File: config.mk
export PLATFORM = asap7
export DESIGN_NAME = meta_array_ctrl
export DESIGN_NICKNAME = d
export VERILOG_FILES = /design/src/rtl/meta_ctrl_pkg.sv /design/src/rtl/meta_array_ctrl_rr_arb2.sv /design/src/rtl/meta_array_ctrl.sv
export SDC_FILE = /design/constraint.sdc
export NUM_CORES = 1
export LEC_CHECK = 0
export ABC_AREA = 1
export BUFFER_PORTS_ARGS = -buffer_cell BUFx2_ASAP7_75t_R
export CAP_MARGIN = 25
export CORE_ASPECT_RATIO = 0.9
export CORE_MARGIN = 1.5
export CORE_UTILIZATION = 50
export CORNER = TC
export DETAILED_ROUTE_END_ITERATION = 8
export PLACE_DENSITY = 0.8
export REMOVE_ABC_BUFFERS = 1
export SLEW_MARGIN = 20
export SYNTH_ARGS = -nofsm -noshare
export SYNTH_HDL_FRONTEND = slang
export SYNTH_SLANG_ARGS = --single-unit
File: constraint.sdc
# times in ps, capacitances in fF
create_clock -name clk -period 255 [get_ports clk]
set_input_delay 38.25 -clock clk [delete_from_list [all_inputs] [get_ports clk]]
set_output_delay 38.25 -clock clk [all_outputs]
set_load 10 [all_outputs]
File: src/rtl/meta_ctrl_pkg.sv
// -----------------------------------------------------------------------------
// meta_ctrl_pkg
// Shared types and helpers for the metadata array controller.
//   ctrl_state_e : controller FSM state (IDLE serves requesters, SWEEP
//                  invalidates every set of the external array).
//   same_op_conflict() : true when two pending requests need the same array
//                  port (both reads or both writes) and must be arbitrated.
// No ports (package).
// -----------------------------------------------------------------------------
package meta_ctrl_pkg;

  typedef enum logic {
    IDLE  = 1'b0,
    SWEEP = 1'b1
  } ctrl_state_e;

  // The array has one read port and one write port, so only two requests of
  // the same kind compete for a port.
  function automatic logic same_op_conflict(input logic req0, input logic req1,
                                            input logic we0,  input logic we1);
    return req0 && req1 && (we0 == we1);
  endfunction

endpackage

File: src/rtl/meta_array_ctrl_rr_arb2.sv
// -----------------------------------------------------------------------------
// rr_arb2
// Two-way round-robin arbiter for one array port.
//   clk      : clock, rising edge
//   rst      : synchronous active-high reset (prio returns to requester 0)
//   req[1:0] : requests already qualified by the controller
//   conflict : both requesters want the same port this cycle
//   gnt[1:0] : grants; without a conflict every request is granted directly
// The prio flop selects the winner of a conflict and flips only on a
// conflicting cycle, so uncontested traffic never disturbs the fairness order.
// -----------------------------------------------------------------------------
module rr_arb2 (
  input  logic       clk,
  input  logic       rst,
  input  logic [1:0] req,
  input  logic       conflict,
  output logic [1:0] gnt
);

  logic prio;

  always_ff @(posedge clk) begin
    if (rst) begin
      prio <= 1'b0;
    end else if (conflict) begin
      prio <= ~prio;
    end
  end

  always_comb begin
    gnt = req;
    if (conflict) begin
      gnt = prio ? 2'b10 : 2'b01;
    end
  end

endmodule

File: src/rtl/meta_array_ctrl.sv
// -----------------------------------------------------------------------------
// meta_array_ctrl
// Controller in front of an external 2**S_INDEX x WIDTH metadata array with one
// combinational read port and one write port (the array bypasses a same-cycle
// write to the read index). Two requesters share the ports; a flush request
// runs an invalidate sweep writing zero to every set.
//
// Ports
//   clk, rst                    : clock (rising edge), synchronous active-high reset
//   req0/1, we0/1, idx0/1,      : requester n operation: pending, 1=write/0=read,
//   wdata0/1                      target set, write data
//   ready0/1                    : requester n operation accepted this cycle
//   rvalid0/1, rdata0/1         : registered read data, one cycle after accept
//   flush_req                   : start an invalidate sweep (ignored during one)
//   flush_done                  : one-cycle pulse when the sweep completes
//   arr_read, arr_rindex        : array read strobe and index
//   arr_load, arr_windex,       : array write strobe, index and data
//   arr_datain
//   arr_dataout                 : array read data (combinational)
// -----------------------------------------------------------------------------
module meta_array_ctrl
  import meta_ctrl_pkg::*;
#(
  parameter int S_INDEX = 3,
  parameter int WIDTH   = 1
) (
  input  logic               clk,
  input  logic               rst,

  input  logic               req0,
  input  logic               we0,
  input  logic [S_INDEX-1:0] idx0,
  input  logic [WIDTH-1:0]   wdata0,
  output logic               ready0,
  output logic               rvalid0,
  output logic [WIDTH-1:0]   rdata0,

  input  logic               req1,
  input  logic               we1,
  input  logic [S_INDEX-1:0] idx1,
  input  logic [WIDTH-1:0]   wdata1,
  output logic               ready1,
  output logic               rvalid1,
  output logic [WIDTH-1:0]   rdata1,

  input  logic               flush_req,
  output logic               flush_done,

  output logic               arr_read,
  output logic               arr_load,
  output logic [S_INDEX-1:0] arr_rindex,
  output logic [S_INDEX-1:0] arr_windex,
  output logic [WIDTH-1:0]   arr_datain,
  input  logic [WIDTH-1:0]   arr_dataout
);

  localparam logic [S_INDEX-1:0] LAST_IDX = '1;

  ctrl_state_e        state;
  ctrl_state_e        state_nxt;
  logic [S_INDEX-1:0] sweep_cnt;

  logic       grant_en;
  logic [1:0] arb_req;
  logic       arb_conflict;
  logic [1:0] gnt;
  logic       rd0, rd1, wr0, wr1;
  logic       sweep_last;

  // Grants are only possible in IDLE; a flush in the same cycle takes the
  // cycle, and nothing is accepted while reset is held.
  assign grant_en     = (state == IDLE) && !flush_req && !rst;
  assign arb_req      = {req1, req0} & {2{grant_en}};
  assign arb_conflict = grant_en && same_op_conflict(req0, req1, we0, we1);

  rr_arb2 u_arb (
    .clk      (clk),
    .rst      (rst),
    .req      (arb_req),
    .conflict (arb_conflict),
    .gnt      (gnt)
  );

  assign ready0 = gnt[0];
  assign ready1 = gnt[1];

  // After arbitration at most one read and at most one write are granted.
  assign rd0 = gnt[0] && !we0;
  assign wr0 = gnt[0] &&  we0;
  assign rd1 = gnt[1] && !we1;
  assign wr1 = gnt[1] &&  we1;

  assign sweep_last = (state == SWEEP) && (sweep_cnt == LAST_IDX);

  always_ff @(posedge clk) begin
    if (rst) begin
      state      <= IDLE;
      sweep_cnt  <= '0;
      flush_done <= 1'b0;
    end else begin
      state      <= state_nxt;
      flush_done <= sweep_last;
      // Counting past LAST_IDX wraps to zero, leaving the counter ready for
      // the next sweep.
      if (state == SWEEP) begin
        sweep_cnt <= sweep_cnt + 1'b1;
      end else begin
        sweep_cnt <= '0;
      end
    end
  end

  always_comb begin
    state_nxt  = state;
    arr_read   = 1'b0;
    arr_load   = 1'b0;
    arr_rindex = '0;
    arr_windex = '0;
    arr_datain = '0;

    case (state)
      IDLE: begin
        if (flush_req) begin
          state_nxt = SWEEP;
        end
        arr_read   = rd0 || rd1;
        arr_rindex = rd1 ? idx1 : idx0;
        arr_load   = wr0 || wr1;
        if (wr1) begin
          arr_windex = idx1;
          arr_datain = wdata1;
        end else begin
          arr_windex = idx0;
          arr_datain = wdata0;
        end
      end

      SWEEP: begin
        arr_load   = 1'b1;
        arr_windex = sweep_cnt;
        arr_datain = '0;
        if (sweep_cnt == LAST_IDX) begin
          state_nxt = IDLE;
        end
      end

      default: begin
        state_nxt = IDLE;
      end
    endcase

    // The sweep write strobe would otherwise still fire while reset is held.
    if (rst) begin
      arr_load = 1'b0;
      arr_read = 1'b0;
    end
  end

  // Read returns are registered independently of the FSM so a read accepted
  // just before a sweep still delivers its data.
  always_ff @(posedge clk) begin
    if (rst) begin
      rvalid0 <= 1'b0;
      rvalid1 <= 1'b0;
      rdata0  <= '0;
      rdata1  <= '0;
    end else begin
      rvalid0 <= rd0;
      rvalid1 <= rd1;
      if (rd0) begin
        rdata0 <= arr_dataout;
      end
      if (rd1) begin
        rdata1 <= arr_dataout;
      end
    end
  end

endmodule

==> impl_summary.md, run 1 <==
Route
The remaining number of nets flagged by the antenna check after routing is 0. The post-detailed-route wirelength per cell is between 1.5 and 2 um. Across all layers, the routed design uses 1039 vias. The number of detailed-routing iterations run before antenna repair is 2.

The routed design has 297 um of wire. The first routing iteration left 2 violations. The residual DRC count is 0. The vias per cell is 5.53.

Clock network
In this run, CTS created clock tree buffers numbering 3. CTS built an H-tree with a depth of 1. The clock tree from TritonCTS is built.

The clock tree root buffer cell is BUFx2_ASAP7_75t_R. In this run the deepest clock path goes through 2 buffers. The clock network latency to the later pin of the worst-skew pair is 39 ps. The hold buffer count at cts is 0. After clock tree synthesis, the clock-pin slew on the worst setup and hold paths is 21 ps.

For this design, the sink count on the clock tree is 10.

STA
Once routing completed, OpenROAD measured the worst setup slack at -71.6 ps. The final max-slew violation count was 0. The slew at the pin closest to its max-slew limit is 52.0 ps.

The headroom to the max-slew limit is 83.8%. The final number of setup-violating endpoints is 11. The clock arrives with between 2 and 3 ps of skew.

The shortest clock period the worst path allows after layout is 327 ps. The total negative setup slack is -641 ps. Static timing analysis puts the maximum clock frequency at just over 3000 MHz. The hold violation count in the final report is 0.

The worst slack on hold paths is 21.9 ps. Setup repair after global routing could not meet its margin everywhere. The final critical path takes up 128% of the cycle.

Worst setup path
The launch instance of the worst register-to-register path is state. The critical-path maximum fanout is 4. The data arrival time of the worst path is 288 ps.

The signal on the critical path passes through NAND2x2, NOR2x2, INVx2, OAI21x1, BUFx3, AOI21x1, OAI21x1, OAI21x1, BUFx6f. The total buffers and inverters traversed by the critical path is 3. The slowest stage cell on the critical path is DFFHQNx1_ASAP7_75t_R.

The kind of launch point of the worst setup path is a register. The startpoint of the worst setup timing path is state. The top cell family by delay on the critical path is compound AO/OA/AOI/OAI gates. On the worst path, the slowest cell contributes a delay of approximately 64 ps.

The required time of the worst setup path is 217 ps. The worst setup path is captured at an output port. The worst setup path is of the reg2out kind. Among the stages of the critical path, the cell type that occurs most often is OAI21x1_ASAP7_75t_R.

Synth
Yosys attributes the largest share of cell area to DFFHQNx1_ASAP7_75t_R (26%), OAI21x1_ASAP7_75t_R (12%), NOR2x1_ASAP7_75t_R (12%). The instance count of the mapped netlist is 101. The top cell type by area accounts for 25.6% of the synthesized area. The total of flip-flops plus latches after synthesis is 10. Counting instances in the post-synthesis netlist gives the leading cell types as INVx1_ASAP7_75t_R (16), NOR2x1_ASAP7_75t_R (15), NAND2x1_ASAP7_75t_R (14), OAI21x1_ASAP7_75t_R (12), DFFHQNx1_ASAP7_75t_R (10).

After synthesis, the mean cell area works out to approximately 0.11 um^2. Sequential elements use around a quarter of the synthesized area. The number of distinct standard cells referenced by the synthesized netlist is 21.

For this run, the number of Yosys warnings is 1. The largest total area in the synthesized netlist belongs to DFFHQNx1_ASAP7_75t_R. The most used flip-flop cell after synthesis is DFFHQNx1_ASAP7_75t_R. In the post-synthesis netlist, the cell with the most instances is INVx1_ASAP7_75t_R. The area of the mapped netlist is 11.4 um^2. The fraction of registers with async set/reset is 0%.

GRT
The number of global-route vias before repair is about 1.0k. The maximum number of pins on one net before global-route repair is 11. The overall overflow remaining after global route is 0. The first-pass GRT wire length is 489 um. For this run, global-route usage on M2 was measured as 10.3%. The overall track demand over capacity in global routing is about 6.4%. Global routing consumed, on the M4 layer, about 2.2% of the routing resources. The layer with the highest usage after global routing is M3. For this run, global-route usage on M3 was measured as 15.5%.

Finish
The layout has 113 filler cells. The flip-flop and latch area is 2.92 um^2. The post-route netlist has about 45% of its cells at a drive strength greater than 1. The cell area after layout is 17.4 um^2. The combined area of the multi-input logic cells is 7.10 um^2.

0 antenna diodes ended up in the layout. In the final design database the tool counted 173 nets. The relative area change from synthesis to final layout is 52.3%.

Power
The share of total power dissipated in sequential elements is about 34%. The combinational group share of total power is 41.1%. The internal power consumption is 0.0896 mW. The power per cell area is 8220 nW/um^2. In this run the static leakage power is between 15 and 20 nW.

The net switching power figure is approximately 0.053 mW. In this run switching power makes up 37.2% of total power. The clock network accounts for 24.8% of the total power. After layout, the design draws a total of 0.143 mW.

The worst-case IR drop observed on VDD is ~3.8 mV.

Placed design
Detailed placement ended at an HPWL of 233 um. Once placement finished, the instance area stood at 15.7 um^2. The congestion estimate from routability-driven global placement came to 0.498. The number of input and output port buffers inserted is 31.

Status
The run finished, with violations left. The checks that failed: setup timing.

Die
The die is between 8 and 9 um wide. Pin placement for this block handled 32 I/O pins. The height of the die is roughly 7.5 um. The floorplan step defined a die boundary enclosing just over 60 um^2. After floorplanning, the core was divided into 16 placement rows. The core area is 21.5 um^2. The effective utilization at floorplan is 53.1%.

Min path
The path type of the worst min-delay path is in2reg. The worst hold path begins at arr_dataout.

Job
The max capacitance violation total is 0.
-- flip-flops by register name, summed over array words and instances (netlist names) --
name and count:
rdata0 1, rdata1 1, u_arb.prio 1, rvalid0 1, rvalid1 1, flush_done 1, state 1, sweep_cnt 3
-- placed cells by master, fill, tap and decap left out, types with 2 or more instances in the layout --
cell	count
AND3x1_ASAP7_75t_R	5
AO21x1_ASAP7_75t_R	2
AOI21x1_ASAP7_75t_R	9
BUFx2_ASAP7_75t_R	23
BUFx3_ASAP7_75t_R	23
BUFx6f_ASAP7_75t_R	11
DFFHQNx1_ASAP7_75t_R	10
INVx1_ASAP7_75t_R	15
INVx2_ASAP7_75t_R	3
INVx4_ASAP7_75t_R	2
NAND2x1_ASAP7_75t_R	13
NAND2x2_ASAP7_75t_R	4
NOR2x1_ASAP7_75t_R	15
OAI21x1_ASAP7_75t_R	12
OR3x1_ASAP7_75t_R	2
-- logic make-up (layout without fill, tap and decap cells) --
kind of cell,Yosys count,after routing,synth area share (%)
AOI/OAI and AO/OA,24,24,23.9
and+or+nand+nor,43,43,36.3
xor gates and xnor gates,1,1,1.53
DFF,10,10,25.6
buffers and inverters,23,78,12.7
-- layer usage --
layer / up-vias / routed length [um]
M5: 0 / 18
M7: - / 0
M6: 0 / 0
M3: 62 / 162
M2: 534 / 91
M1: 420 / -
M4: 23 / 23
-- cell type report --
type,count,area share [%]
inverters,20,5.79
flip-flops and latches,10,16.8
clock buffers,4,1.93
well taps,32,5.37
repair buffers,54,29.2
multi-input cells,68,40.9
-- power by group through the flow --
| stage | registers (mW) | logic [mW] | clock network, mW |
|---|---|---|---|
| 2_1_floorplan | 0.0517 | 0.0310 | 0 |
| 3_3_place_gp | 0.0505 | 0.0504 | 0 |
| 3_5_place_dp | 0.0505 | 0.0511 | 0 |
| 4_1_cts | 0.0487 | 0.0580 | 0.0354 |
| 5_1_grt | 0.0487 | 0.0603 | 0.0377 |
| 6_report | 0.0487 | 0.0586 | 0.0354 |
-- timing repair --
| action | in CTS | in global routing |
|---|---|---|
| setup buffers | 6 | 4 |
| resized for setup | 35 | 0 |
| setup endpoints to repair | 11 | 14 |
| pin swaps | 5 | 4 |
-- final timing paths --
| path | slack, ps | cells after the start | endpoint |
|---|---|---|---|
| min | 22 | 3 | rdata0 |
| min reg2reg | 54 | 1 | rdata0 |
| max | -72 | 9 | arr_windex[2] |
| max reg2reg | 1 | 9 | rdata0 |
-- tightest hold or removal path, stage by stage --
cell and delay (ps):
BUFx2_ASAP7_75t_R 17, OAI21x1_ASAP7_75t_R 12, AOI21x1_ASAP7_75t_R 8
-- metrics by stage --
stage / utilization [%] / std cells / worst slack [ps]
floorplan: - / 98 / -132
global route: 80.9 / 188 / -82.3
CTS: 80.9 / 188 / -65.5
detailed placement: 73.2 / 179 / -36.7
finish: 80.9 / 188 / -71.6
global placement: 73.2 / 179 / -32.7
(Power assumes the default switching activity.)
==> run 2: changes to the inputs <==
CORE_UTILIZATION = 40   (was 50)
PLACE_DENSITY = 0.67   (was 0.8)
==> impl_summary.md, run 2 (same netlist as run 1, synthesis figures left out) <==
Status
The flow ran to the end, but the final reports show violations. The checks that failed: setup timing.

Die
The number of cell rows came to 18 (+2). The die footprint is 69.6 um^2 (+15%). The count of pins on the block boundary is 32 (unchanged). The effective utilization at floorplan is 42.2% (-11 points). The die boundary width came to 8.63 um (+7.4%). The core area came to 27.0 um^2 (+26%). The height of the die is 8.06 um (+7.1%).

Placed design
The number of input and output port buffers inserted is 31 (unchanged). The pre-CTS setup slack is -32.0 ps (+4.79 ps). The final weighted congestion in routability-driven placement was 0.524 (+5.2%). The sum of net half-perimeters after detailed placement was 213 um (-8.4%).

Power
The net switching power figure was 0.0532 mW (+0.18%). The fraction of power consumed by sequential logic was 33.7% (-0.5 points). The internal power consumption is 0.0912 mW (+1.8%). The leakage dissipation was 18.4 nW (+7.8%). The worst supply voltage drop on vdd is 4.75 mV (+25%). The clock power share came to 24.4% (-0.4 points). The share of total power consumed by net switching is 36.9% (-0.38 points). The combinational group share of total power came to 41.9% (+0.8 points).

The power per cell area was 7950 nW/um^2 (-3.3%).

STA
The minimum setup slack in the final design is -67.6 ps (+3.91 ps). The total negative setup slack is -637 ps (+3.93 ps). The slew at the pin closest to its max-slew limit is 51.2 ps (-0.775 ps). The headroom to the max-slew limit is 84.0% (+0.24 points). The maximum clock frequency came to 3100 MHz (+1.2%). The final number of setup-violating endpoints is 12 (+1). The shortest clock period the worst path allows after layout is 323 ps (-3.91 ps). The share of the cycle needed by the critical path after routing was 127% (-1.5 points). The hold violation count in the final report is 0 (unchanged).

The final max-slew violation count is 0 (unchanged). The worst clock skew came to 2.14 ps (-0.509 ps). Setup repair after global routing could not meet its margin everywhere.

Worst setup path
The critical-path maximum fanout was 4 (unchanged). The worst setup path is of the reg2out kind. In this run the critical register-to-register path is launched from state.

The delay contributed by the slowest stage of the critical path is 63 ps (about the same). The kind of launch point of the worst setup path is a register. The signal on the critical path passes through NAND2x2, BUFx6f, NOR3x2, OAI21x1, AOI21x1, BUFx3, OAI21x1, NOR2x1, BUFx6f. The data arrival time of the worst path came to 284 ps (-4 ps). STA classifies the critical path endpoint as an output port. The total buffers and inverters traversed by the critical path is 3 (unchanged). The top cell family by delay on the critical path is buffers and inverters. Among all stages on the critical path, the largest delay is contributed by DFFHQNx1_ASAP7_75t_R.

The required time of the worst setup path is 217 ps (about the same). The startpoint of the worst setup timing path is state.

Finish
The layout filler cell count is 154 (+36%). Relative to the synthesized area, the layout overhead comes to 59.3%. The layout cell share with drive strength beyond 1 is 47.2% (+2.3 points). The number of inserted diodes is 0 (unchanged). The commonest non-fill, non-tap cell in the layout is BUFx2_ASAP7_75t_R.

In the layout the commonest cells are BUFx2_ASAP7_75t_R (23), BUFx3_ASAP7_75t_R (22), INVx1_ASAP7_75t_R (15), NOR2x1_ASAP7_75t_R (15), BUFx6f_ASAP7_75t_R (15). The register with the most flip-flops is sweep_cnt. The number of flip-flops under the largest register name came to 3 (unchanged). The number of nets at the end of the flow is 176 (+1.7%).

GRT
The overall track demand over capacity in global routing came to 4.54% (-1.8 points). The maximum number of pins on one net before global-route repair came to 11 (unchanged). The overall overflow remaining after global route was 0 (unchanged). The number of global-route vias before repair came to 983 (-6.3%).

The first-pass GRT wire length came to 426 um (-13%).

Route
The initial detailed-routing violation count is 9 (+7). The remaining number of nets flagged by the antenna check after routing came to 0 (unchanged). The sum of routed wire length over all layers is 261 um (-12%). The number of detailed-routing iterations run before antenna repair is 2 (unchanged). The post-detailed-route wirelength per cell is 1.34 um (-15%). The total number of vias came to 974 (-6.3%).

The residual DRC count is 0 (unchanged). The vias per cell came to 4.99 (-9.6%).

Min path
In this run the most critical hold path is launched from arr_dataout. The worst hold path belongs to the class in2reg.

Clock network
The clock network latency to the later pin of the worst-skew pair is 39 ps (about the same). The clock tree from TritonCTS is built. The clock tree root buffer cell is BUFx2_ASAP7_75t_R. The deepest clock path buffer count was 2 (unchanged). The TritonCTS buffer count is 3 (unchanged). The clock net sink count was 10 (unchanged). The clock edge transition at the registers on the reported setup and hold paths came to 20 ps (about the same). The hold buffer count at cts is 0 (unchanged). The H-tree depth is 1 (unchanged).

Job
The max capacitance violation total is 0 (unchanged).
[run 2: worst register-to-register path, stage delays in order (launching register included)]
cell and delay [ps]:
DFFHQNx1_ASAP7_75t_R 63, NAND2x2_ASAP7_75t_R 25, NOR2x2_ASAP7_75t_R 18, BUFx3_ASAP7_75t_R 23, BUFx6f_ASAP7_75t_R 17, NAND2x2_ASAP7_75t_R 11
AOI21x1_ASAP7_75t_R 15, NAND2x1_ASAP7_75t_R 28, BUFx3_ASAP7_75t_R 24, BUFx6f_ASAP7_75t_R 16, OAI21x1_ASAP7_75t_R 11, AOI21x1_ASAP7_75t_R 14
[run 2: power by group through the flow]
stage          combinational [mW]  sequential, mW  clock, mW
2_1_floorplan              0.0310          0.0517          0
3_3_place_gp               0.0508          0.0505          0
3_5_place_dp               0.0511          0.0505          0
4_1_cts                    0.0584          0.0487     0.0357
5_1_grt                    0.0625          0.0487     0.0371
6_report                   0.0605          0.0487     0.0352
[run 2: final cells by class]
class                           count  area [um^2]  area share (%)
Inverter                           20         1.01            5.54
Multi-Input combinational cell     68         7.29            40.1
Clock buffer                        4        0.335            1.85
Tap cell                           36         1.05            5.78
Sequential cell                    10         2.92            16.1
Timing Repair Buffer               57         5.57            30.7
[run 2: timing repair]
item	CTS	global route
resized for setup	35	5
pin swaps	10	10
setup buffers	4	7
endpoints found under the setup margin	11	12
endpoints found under the hold margin	0	0
gates cloned	0	0
[run 2: metrics by stage]
stage | total power, mW | utilization, % | area, um^2 | hold WS [ps] | instances
after floorplan | 0.0827 | - | 10.9 | 33.0 | 98
after global placement | 0.101 | 58.1 | 15.7 | 52.5 | 181
after detailed placement | 0.102 | 58.1 | 15.7 | 53.1 | 181
after CTS | 0.143 | 63.9 | 17.3 | 21.4 | 188
after global routing | 0.148 | 67.2 | 18.2 | 22.5 | 195
final | 0.144 | 67.2 | 18.2 | 21.5 | 195
[run 2: metal layers]
metal | GRT usage, % | up-vias | routed length (um)
M1 | - | 425 | -
M2 | 8.54 | 491 | 99
M3 | 8.52 | 43 | 118
M4 | 2.65 | 15 | 26
M5 | 2.64 | 0 | 16
M6 | 0 | 0 | 0
M7 | 0 | - | 0
[run 2: path summary, 6_finish.rpt]
| path | end | slack [ps] | depth (start not counted) |
|---|---|---|---|
| hold / removal | rdata0 | 22 | 3 |
| hold reg to reg | rdata0 | 53 | 1 |
| setup / recovery | arr_rindex[0] | -68 | 9 |
| setup reg to reg | rdata0 | -22 | 11 |
==> run 3: changes to the inputs <==
BUFFER_PORTS_ARGS = -buffer_cell BUFx4_ASAP7_75t_R   (was -buffer_cell BUFx2_ASAP7_75t_R)
CORE_ASPECT_RATIO = unset   (was 0.9)
==> impl_summary.md, run 3 (same netlist as run 1, synthesis figures left out) <==
Placed design
The number of input and output port buffers inserted was 31 (unchanged). The final weighted congestion in routability-driven placement is 0.476 (-9.2%). The cell area after placement is 17.1 um^2 (+8.7%). The sum of net half-perimeters after detailed placement is 225 um (+5.4%).

GRT
The overall track demand over capacity in global routing came to 4.64% (+0.11 points). The number of global-route vias before repair is 1011 (+2.8%). The maximum number of pins on one net before global-route repair is 11 (unchanged).

The overall overflow remaining after global route is 0 (unchanged). The first-pass GRT wire length is 417 um (-2.1%).

Worst setup path
By startpoint and endpoint, the worst setup path is classified as reg2out. The critical-path maximum fanout is 3 (-1). The kind of launch point of the worst setup path is a register. The data arrival time of the worst path is 280 ps (-4 ps).

The required time of the worst setup path is 217 ps (about the same). The nature of the critical path endpoint is an output port.

Route
The remaining number of nets flagged by the antenna check after routing was 0 (unchanged). The vias per cell is 5.11 (+2.3%). The residual DRC count is 0 (unchanged). The post-detailed-route wirelength per cell is 1.28 um (-4.7%). The sum of routed wire length over all layers was 250 um (-4.2%).

The total number of vias came to 1002 (+2.9%). The initial detailed-routing violation count is 0 (-9). The number of detailed-routing iterations run before antenna repair is 1 (-1).

STA
The final number of setup-violating endpoints came to 11 (-1). The final max-slew violation count is 0 (unchanged). The worst clock skew is 3.31 ps (+1.16 ps). The share of the cycle needed by the critical path after routing is 125% (-1.7 points). The worst slack on hold paths is 26.9 ps (+5.35 ps).

The slew at the pin closest to its max-slew limit was 47.6 ps (-3.60 ps). The maximum clock frequency is 3140 MHz (+1.3%). Setup repair after global routing could not meet its margin everywhere.

The total negative setup slack is -570 ps (+67.0 ps). The minimum setup slack in the final design is -63.4 ps (+4.29 ps). The hold violation count in the final report is 0 (unchanged).

The headroom to the max-slew limit came to 85.1% (+1.1 points). The shortest clock period the worst path allows after layout is 318 ps (-4.29 ps).

Finish
The number of nets at the end of the flow is 175 (-0.57%). The core occupancy in the finished layout came to 68.5% (+1.3 points). From synthesis to final layout, the design area changed by 63.2%. In the layout the commonest cells are BUFx3_ASAP7_75t_R (23), BUFx4_ASAP7_75t_R (20), INVx1_ASAP7_75t_R (15), NOR2x1_ASAP7_75t_R (15), BUFx6f_ASAP7_75t_R (13).

The layout cell share with drive strength beyond 1 was 46.8% (-0.33 points). The register with the most flip-flops is sweep_cnt. The number of flip-flops under the largest register name was 3 (unchanged). The cell area after layout is 18.6 um^2 (+2.4%). Leaving out fill and tap cells, the most frequent cell in the layout is BUFx3_ASAP7_75t_R.

The number of inserted diodes is 0 (unchanged).

Status
The final reports fail on setup timing. The run finished, with violations left.

Clock network
The TritonCTS buffer count is 3 (unchanged). The clock network latency to the later pin of the worst-skew pair is 40 ps (about the same). In this run the clock root is driven by a BUFx2_ASAP7_75t_R.

The deepest clock path buffer count is 2 (unchanged). The clock tree from TritonCTS is built. The clock net sink count is 10 (unchanged). The H-tree depth is 1 (unchanged).

The clock edge transition at the registers on the reported setup and hold paths is 21 ps (about the same).

Min path
The path type of the worst min-delay path is in2reg.

Power
The total power after layout is 0.146 mW (+0.99%). The power per cell area is 7840 nW/um^2 (-1.4%). The leakage dissipation is 19.1 nW (+3.6%). The worst supply voltage drop on vdd is 4.58 mV (-3.6%).

Die
The die footprint is 69.5 um^2 (about the same). The number of cell rows is 19 (+1). The effective utilization at floorplan is 42.0% (-0.18 points). The die boundary width is 8.34 um (-3.3%). The height of the die is 8.34 um (+3.4%).

The core area is 27.1 um^2 (+0.43%). The count of pins on the block boundary is 32 (unchanged).

Job
The max capacitance violation total is 0 (unchanged).
==> run 3: cell types whose count changed in the layout (fill, tap and decap cells not counted), sizes merged <==
cell / change
BUF: -1
==> run 3: final cells by class <==
type,count,area [um^2]
multi-input cells,68,7.29
clock buffers,4,0.335
inverters,20,1.01
flip-flops and latches,10,2.92
repair buffers,56,5.95
fillers,157,8.54
well taps,38,1.11
==> run 3: repair_timing <==
item / in CTS / in global routing
gates resized for setup: 25 / 1
endpoints found under the setup margin: 11 / 12
setup buffers: 3 / 2
pin swaps: 11 / 5
hold buffers: 0 / 0
==> run 3: metal layers <==
layer | wire length [um] | GRT usage, % | vias up
M1 | - | - | 424
M3 | 127 | 9.82 | 45
M6 | 0 | 0 | 0
M2 | 80 | 7.68 | 509
M7 | 0 | 0 | -
M4 | 15 | 2.15 | 24
M5 | 27 | 3.03 | 0
==> run 3: worst paths after layout <==
path	startpoint	to	slack, ps	depth (start not counted)
max	state	arr_rindex[0]	-63	9
min	arr_dataout	rdata0	27	3
min reg2reg	rdata0	rdata0	53	1
max reg2reg	state	rdata0	11	9
==> run 3: worst max-delay path, cell delays in order, from the launching register on <==
cell	delay, ps
DFFHQNx1_ASAP7_75t_R	64
NAND2x2_ASAP7_75t_R	19
BUFx6f_ASAP7_75t_R	22
NOR3x2_ASAP7_75t_R	11
OAI21x1_ASAP7_75t_R	16
AOI21x1_ASAP7_75t_R	28
BUFx6f_ASAP7_75t_R	26
OAI21x1_ASAP7_75t_R	11
NOR2x1_ASAP7_75t_R	15
BUFx6f_ASAP7_75t_R	24
==> run 3: report_power, final <==
part	internal, mW	switching, mW	leakage [nW]	total, mW
Clock	0.0192	0.0161	0.341	0.0353
Sequential	0.0477	0.000991	2.21	0.0487
Combinational	0.0262	0.0357	16.5	0.0619
Total	0.0931	0.0528	19.1	0.146
==> run 3: per-stage QoR <==
| step | worst slack, ps | std cells |
|---|---|---|
| 2_1_floorplan | -132 | 98 |
| 3_3_place_gp | -34.3 | 187 |
| 3_5_place_dp | -36.6 | 187 |
| 4_1_cts | -62.7 | 194 |
| 5_1_grt | -73.2 | 196 |
| 6_report | -63.4 | 196 |
